## config.mk

```make
export PLATFORM = asap7
export DESIGN_NAME = djs_zt_sequencer
export DESIGN_NICKNAME = d
export VERILOG_FILES = /design/src/rtl/djs_zt_sequencer.sv
export SDC_FILE = /design/constraint.sdc
export NUM_CORES = 1
export LEC_CHECK = 0
export BUFFER_PORTS_ARGS = -buffer_cell BUFx3_ASAP7_75t_R
export CORE_MARGIN = 1
export CORE_UTILIZATION = 61
export CORNER = BC
export DETAILED_ROUTE_END_ITERATION = 12
export PLACE_DENSITY_LB_ADDON = 0.12
export SLEW_MARGIN = 20
export SYNTH_ARGS = -nofsm -noshare
export SYNTH_HDL_FRONTEND = slang
export SYNTH_SLANG_ARGS = --single-unit
```

## constraint.sdc

```tcl
# times in ps, capacitances in fF
create_clock -name clk -period 540 [get_ports clk]
set_input_delay 81 -clock clk [delete_from_list [all_inputs] [get_ports clk]]
set_output_delay 81 -clock clk [all_outputs]
set_load 1 [all_outputs]
```

## src/rtl/djs_zt_sequencer.sv

```systemverilog
// DJS-130 machine-cycle sequencer: walks the fetch/indirect/execute/interrupt/
// data-channel/console cycles and emits the load strobes for the state block.
module djs_zt_sequencer #(
    parameter int BEATS = 4
) (
    input  logic       clk,
    input  logic       rst_n,
    input  logic       i_start,
    input  logic       i_stop,
    input  logic       i_dep,
    input  logic       i_halt,
    input  logic       i_ind,
    input  logic       i_int_req,
    input  logic       i_int_en,
    input  logic       i_dch_req,
    input  logic       i_mem_rdy,
    output logic [2:0] o_beat,
    output logic       o_DRJsz,
    output logic       o_DRJz,
    output logic       o_DRJcx,
    output logic       o_DRJd,
    output logic       o_DRZT,
    output logic       o_DRYX,
    output logic       o_Z0YX,
    output logic       o_1_YX,
    output logic       o_1_QZZT,
    output logic       o_1_JZZT,
    output logic       o_1_ZXZT,
    output logic       o_1_ZDZT,
    output logic       o_1_STDZT,
    output logic       o_1_KTZT,
    output logic       o_1_KTCZZT
);

    typedef enum logic [2:0] {
        S_KT   = 3'd0,
        S_QZ   = 3'd1,
        S_JZ   = 3'd2,
        S_ZX   = 3'd3,
        S_ZD   = 3'd4,
        S_STD  = 3'd5,
        S_KTCZ = 3'd6
    } state_t;

    localparam logic [2:0] L_BEAT = 3'(BEATS - 1);

    // Bit position of the one-hot equals the state encoding.
    function automatic logic [6:0] f_onehot(input state_t s);
        f_onehot = 7'd1 << s;
    endfunction

    state_t     r_state, r_saved, w_state_n, w_saved_n, w_nat;
    logic [2:0] r_beat, w_beat_n;
    logic       r_run, w_run_n, r_stop_pend, w_stop_n;
    logic [6:0] r_dec, w_dec_n;
    logic       w_last, w_stall, w_mem_state;
    logic       w_jsz, w_jz, w_jcx, w_jd, w_zt, w_yx, w_z0, w_1yx;

    assign w_last      = (r_beat == L_BEAT);
    assign w_mem_state = (r_state == S_QZ) || (r_state == S_JZ) ||
                         (r_state == S_STD) || (r_state == S_KTCZ);
    assign w_stall     = w_mem_state && (r_beat == 3'd1) && !i_mem_rdy;

    // Natural successor of the current cycle, ignoring halt/stop and data channel.
    always_comb begin
        w_nat = S_KT;
        case (r_state)
            S_QZ:    w_nat = i_ind ? S_JZ : S_ZX;
            S_JZ:    w_nat = i_ind ? S_JZ : S_ZX;
            S_ZX:    w_nat = (i_int_req && i_int_en) ? S_ZD : S_QZ;
            S_ZD:    w_nat = S_QZ;
            S_STD:   w_nat = r_saved;
            S_KTCZ:  w_nat = S_KT;
            default: w_nat = S_KT;
        endcase
    end

    // Beat/state advance, strobe decode and next-state decision.
    always_comb begin
        w_state_n = r_state;
        w_beat_n  = r_beat;
        w_run_n   = r_run;
        w_stop_n  = r_stop_pend | (r_run & i_stop);
        w_saved_n = r_saved;
        w_dec_n   = r_dec;
        w_jsz = 1'b0; w_jz = 1'b0; w_jcx = 1'b0; w_jd = 1'b0;
        w_zt  = 1'b0; w_yx = 1'b0; w_z0  = 1'b0; w_1yx = 1'b0;
        if (r_state == S_KT) begin
            w_beat_n = 3'd0;
            if (!r_run && !i_stop && i_start) begin
                w_run_n   = 1'b1;
                w_yx      = 1'b1;
                w_1yx     = 1'b1;
                w_zt      = 1'b1;
                w_state_n = S_QZ;
                w_dec_n   = f_onehot(S_QZ);
            end else if (!r_run && !i_stop && i_dep) begin
                w_zt      = 1'b1;
                w_state_n = S_KTCZ;
                w_dec_n   = f_onehot(S_KTCZ);
            end else begin
                w_state_n = S_KT;
            end
        end else begin
            if (w_stall) begin
                w_beat_n = r_beat;
            end else if (w_last) begin
                w_beat_n = 3'd0;
            end else begin
                w_beat_n = r_beat + 3'd1;
            end
            case (r_beat)
                3'd0: begin
                    w_jd  = (r_state == S_QZ) || (r_state == S_STD) || (r_state == S_KTCZ);
                    w_jsz = (r_state == S_ZD);
                end
                3'd1:    w_jcx = w_mem_state && i_mem_rdy;
                3'd2:    w_jz  = (r_state == S_QZ);
                default: w_jz  = 1'b0;
            endcase
            if (w_last) begin
                w_zt = 1'b1;
                if (r_state == S_QZ) begin
                    w_jsz = 1'b1;
                end else if (r_state == S_JZ) begin
                    w_jd = 1'b1;
                end else begin
                    w_jd = w_jd;
                end
                if ((r_state == S_ZX) && (i_halt || r_stop_pend)) begin
                    w_state_n = S_KT;
                    w_z0      = 1'b1;
                    w_run_n   = 1'b0;
                    w_stop_n  = 1'b0;
                end else if (i_dch_req && (r_state != S_STD) && (r_state != S_KTCZ)) begin
                    w_state_n = S_STD;
                    w_saved_n = w_nat;
                end else begin
                    w_state_n = w_nat;
                end
                w_dec_n = f_onehot(w_state_n);
            end else begin
                w_state_n = r_state;
            end
        end
    end

    // State and registered-output update.
    always_ff @(posedge clk or negedge rst_n) begin
        if (!rst_n) begin
            r_state     <= S_KT;
            r_saved     <= S_QZ;
            r_beat      <= 3'd0;
            r_run       <= 1'b0;
            r_stop_pend <= 1'b0;
            r_dec       <= 7'b0000001;
            o_beat      <= 3'd0;
            o_DRJsz     <= 1'b0;
            o_DRJz      <= 1'b0;
            o_DRJcx     <= 1'b0;
            o_DRJd      <= 1'b0;
            o_DRZT      <= 1'b0;
            o_DRYX      <= 1'b0;
            o_Z0YX      <= 1'b0;
            o_1_YX      <= 1'b0;
        end else begin
            r_state     <= w_state_n;
            r_saved     <= w_saved_n;
            r_beat      <= w_beat_n;
            r_run       <= w_run_n;
            r_stop_pend <= w_stop_n;
            r_dec       <= w_dec_n;
            o_beat      <= r_beat;
            o_DRJsz     <= w_jsz;
            o_DRJz      <= w_jz;
            o_DRJcx     <= w_jcx;
            o_DRJd      <= w_jd;
            o_DRZT      <= w_zt;
            o_DRYX      <= w_yx;
            o_Z0YX      <= w_z0;
            o_1_YX      <= w_1yx;
        end
    end

    assign o_1_KTZT   = r_dec[0];
    assign o_1_QZZT   = r_dec[1];
    assign o_1_JZZT   = r_dec[2];
    assign o_1_ZXZT   = r_dec[3];
    assign o_1_ZDZT   = r_dec[4];
    assign o_1_STDZT  = r_dec[5];
    assign o_1_KTCZZT = r_dec[6];

endmodule

```

==> out/summary.txt <==
Post-CTS Setup Inserts: 0
DIE AREA: 65.3 µm²
Overflow after GRT: 0
Final min period: 233 ps
M3 wire len: 185 µm
#FFs+latches synth: 28
Critical path cell sequence: INVx1 > AO211x2 > AO21x1 > AO21x2 > OR3x1 > AOI22x1
Min-Delay Path Class: reg -> reg
Final setup TNS: 0 ps
GPL Wtd Cong: 0.476
Slew headroom: 75.7%
Die H: 8.08 µm
Sw power: 0.0285 mW
First DRT Iteration DRCs: 53
Combinational Power Share: 9.5%
Die Width: 8.08 µm
Synth Instances: 161
Clk slew on worst S/H paths: 33 ps
Placed inst area: 26.5 µm²
Lkg Pwr: 15.0 nW
Per-cell routed wire length: 1.48 µm
DP HPWL: 298 µm
Initial core utilization: 62.8%
Clk Latency, worst-skew pair: 38 ps
Critical path arrival: 257 ps
Final design utilization: 74.8%
CP Capture Type: register
Post-cts repair resize count: 0
Global router's overall resource usage: 7.37%
Pint: 0.0659 mW
PD cells: 3520 nW/µm²
Nets: 224
CTS sink count: 28
Port bufs: 28
Core Region: 35.9 µm²
Critical Path Fanout Max: 12
Number of global-route vias before repair: 1,457
Standard-cell row count: 22
Seq/Total Area, Yosys: 47.1%
Final wirelength: 380 µm
Crit start category: register
Fmax: 4290 MHz
Max-cap violations: 0
Largest net degree at the start of global routing: 29
Final hold slack: 39.0 ps
# IOs: 29
Worst slew pin tran: 77.7 ps
First-pass GRT wire length: 631 µm
Max incr delay on CP: 72 ps
Status: finished clean
Layout area overhead: 19.1%
DR vias/cell: 6.20
H-tree Lvls: 1
DRT M2 WL: 137 µm
Num CTS Buffers: 3
Antenna Cells: 0
Final Hold Fails: 0
First drt pass iteration count: 4
Slew Limit Fails: 0
Seq pwr share: 49.7%
Critical-path cell with the highest stage delay: DFFASRHQNx1
Peak VDD IR: 1.31 mV
CTS Hold Bufs: 0
Share of layout cells above drive strength 1: 33.0%
Avg Inst Size Synth: 0.140 µm²
Cell family with most CP delay: compound AO/OA/AOI/OAI gates
Post-synthesis cell area: 22.6 µm²
Switching Fraction: 30.2%
CTS tree: done
Setup CP Type: reg -> reg
Total power: 0.0944 mW
M4 wire length: 43 µm
Final Cell Area: 26.9 µm²
Final setup fails: 0
Clk_skew: 3.60 ps
Antenna Violating Nets Remaining: 0
DRC: 0
Worst Path Required: 564 ps
Clk network pwr share: 40.8%
RSZ-0062 raised after global routing: false
Netlist cell types: 33
Clock root cell: BUFx2
Worst-case clock buffer depth: 2
Total vias in the final route: 1,586
Period Utilization, post-route: 43.1%
Buf/Inv on CP: 1
Synth warn: 1
## synthesized netlist by cell type (all sizes together)
library cell | instances | area share (%)
TIEHI | 1 | 0.19
AND4 | 8 | 3.7
DFFASRHQN | 28 | 47
BUF | 8 | 4.5
AOI21 | 3 | 1.6
AO211 | 1 | 1.0
OA211 | 6 | 3.1
INV | 37 | 7.7
AO21 | 15 | 6.1
OR3 | 6 | 2.3
NOR2 | 7 | 3.2
AO32 | 3 | 1.6
AND2 | 7 | 2.7
XNOR2 | 1 | 0.78
OAI22 | 2 | 1.3
AOI22 | 1 | 0.65
OR2 | 4 | 1.6
NAND2 | 4 | 1.6
OA21 | 6 | 2.7
AO221 | 2 | 1.4
AND3 | 9 | 4.0
OAI21 | 1 | 0.52
AOI211 | 1 | 0.78
## cells in the final DEF, fill, tap and decap left out
master	n
INVx3	1
AOI22x1	1
INVx4	2
BUFx3	28
NOR2x1	5
OA211x2	6
AND2x2	7
AND4x2	2
AND4x1	6
XNOR2x1	1
AO32x1	3
BUFx8	1
OAI21x1	1
AOI21x1	3
OR2x2	4
OA21x2	6
AO21x1	10
AO211x2	1
INVx1	34
DFFASRHQNx1	28
AO221x2	1
AO21x2	5
OR3x1	6
AND3x1	8
NOR2x2	2
AO221x1	1
AND3x4	1
OAI22x1	2
BUFx2	3
TIEHIx1	28
NAND2x1	4
AOI211x1	1
## through the flow
step	cells	setup WS, ps
2_1_floorplan	188	337
3_3_place_gp	252	319
3_5_place_dp	252	316
4_1_cts	256	310
5_1_grt	256	302
6_report	256	307
## worst register-to-register path, stage by stage, from the launching register on
cell	delay, ps
DFFASRHQNx1	72
INVx1	34
AO211x2	25
AO21x1	27
AO21x2	28
OR3x1	24
AOI22x1	11
## cell families (layout without fill, tap and decap cells)
logic type | count (synthesis) | count (layout) | synth area share (%)
and+or+nand+nor | 45 | 45 | 19.1
buffers and inverters | 45 | 69 | 12.2
AOI/OAI and AO/OA | 41 | 41 | 20.7
DFF | 28 | 28 | 47.1
other | 1 | 28 | 0.194
xor gates and xnor gates | 1 | 1 | 0.776
## path summary, 6_finish.rpt
kind | start | endpoint | slack [ps] | cells after the start
min | r_dec[0]$_DFFE_PN1P_ | r_dec[0]$_DFFE_PN1P_ | 39 | 1
max reg2reg | r_state[2]$_DFFE_PN0P_ | r_dec[1]$_DFFE_PN0P_ | 307 | 6
min in group asynchronous | rst_n | o_DRJd$_DFF_PN0_ | 45 | 1
max in group asynchronous | rst_n | r_dec[0]$_DFFE_PN1P_ | 461 | 1
max | r_state[2]$_DFFE_PN0P_ | r_dec[1]$_DFFE_PN0P_ | 307 | 6
min reg2reg | r_dec[0]$_DFFE_PN1P_ | r_dec[0]$_DFFE_PN1P_ | 39 | 1
## power by group through the flow
stage	clock network, mW	logic [mW]	registers (mW)
after floorplan	0	0.00440	0.0485
after global placement	0	0.00877	0.0485
after detailed placement	0	0.00887	0.0485
after CTS	0.0389	0.00889	0.0469
after global routing	0.0410	0.00953	0.0469
final	0.0386	0.00898	0.0469
## flip-flops by register name (all words and copies together), names as in the netlist
register,count
o_DRJcx,1
r_run,1
o_DRJd,1
o_beat,3
o_Z0YX,1
r_state,3
o_DRJz,1
r_stop_pend,1
r_saved,3
o_DRJsz,1
r_dec,7
r_beat,3
o_1_YX,1
o_DRZT,1
## final cells by class
| cell class | count | area (µm²) |
|---|---|---|
| Tap cell | 44 | 1.28 |
| Timing Repair Buffer | 28 | 2.45 |
| Multi-Input combinational cell | 87 | 9.16 |
| Tie cell | 28 | 1.22 |
| Sequential cell | 28 | 10.6 |
| Fill cell | 186 | 9.07 |
| Inverter | 37 | 1.74 |
| Clock buffer | 4 | 0.394 |
## layer usage
layer | vias to the layer above | GRT usage (%) | share of wire [%]
M7 | - | 0 | 0
M6 | 0 | 0 | 0
M5 | 0 | 2.31 | 3.4
M4 | 18 | 2.27 | 11
M3 | 125 | 15.0 | 49
M2 | 842 | 16.5 | 36
M1 | 601 | - | -
Power figures use the tool's default switching activity.
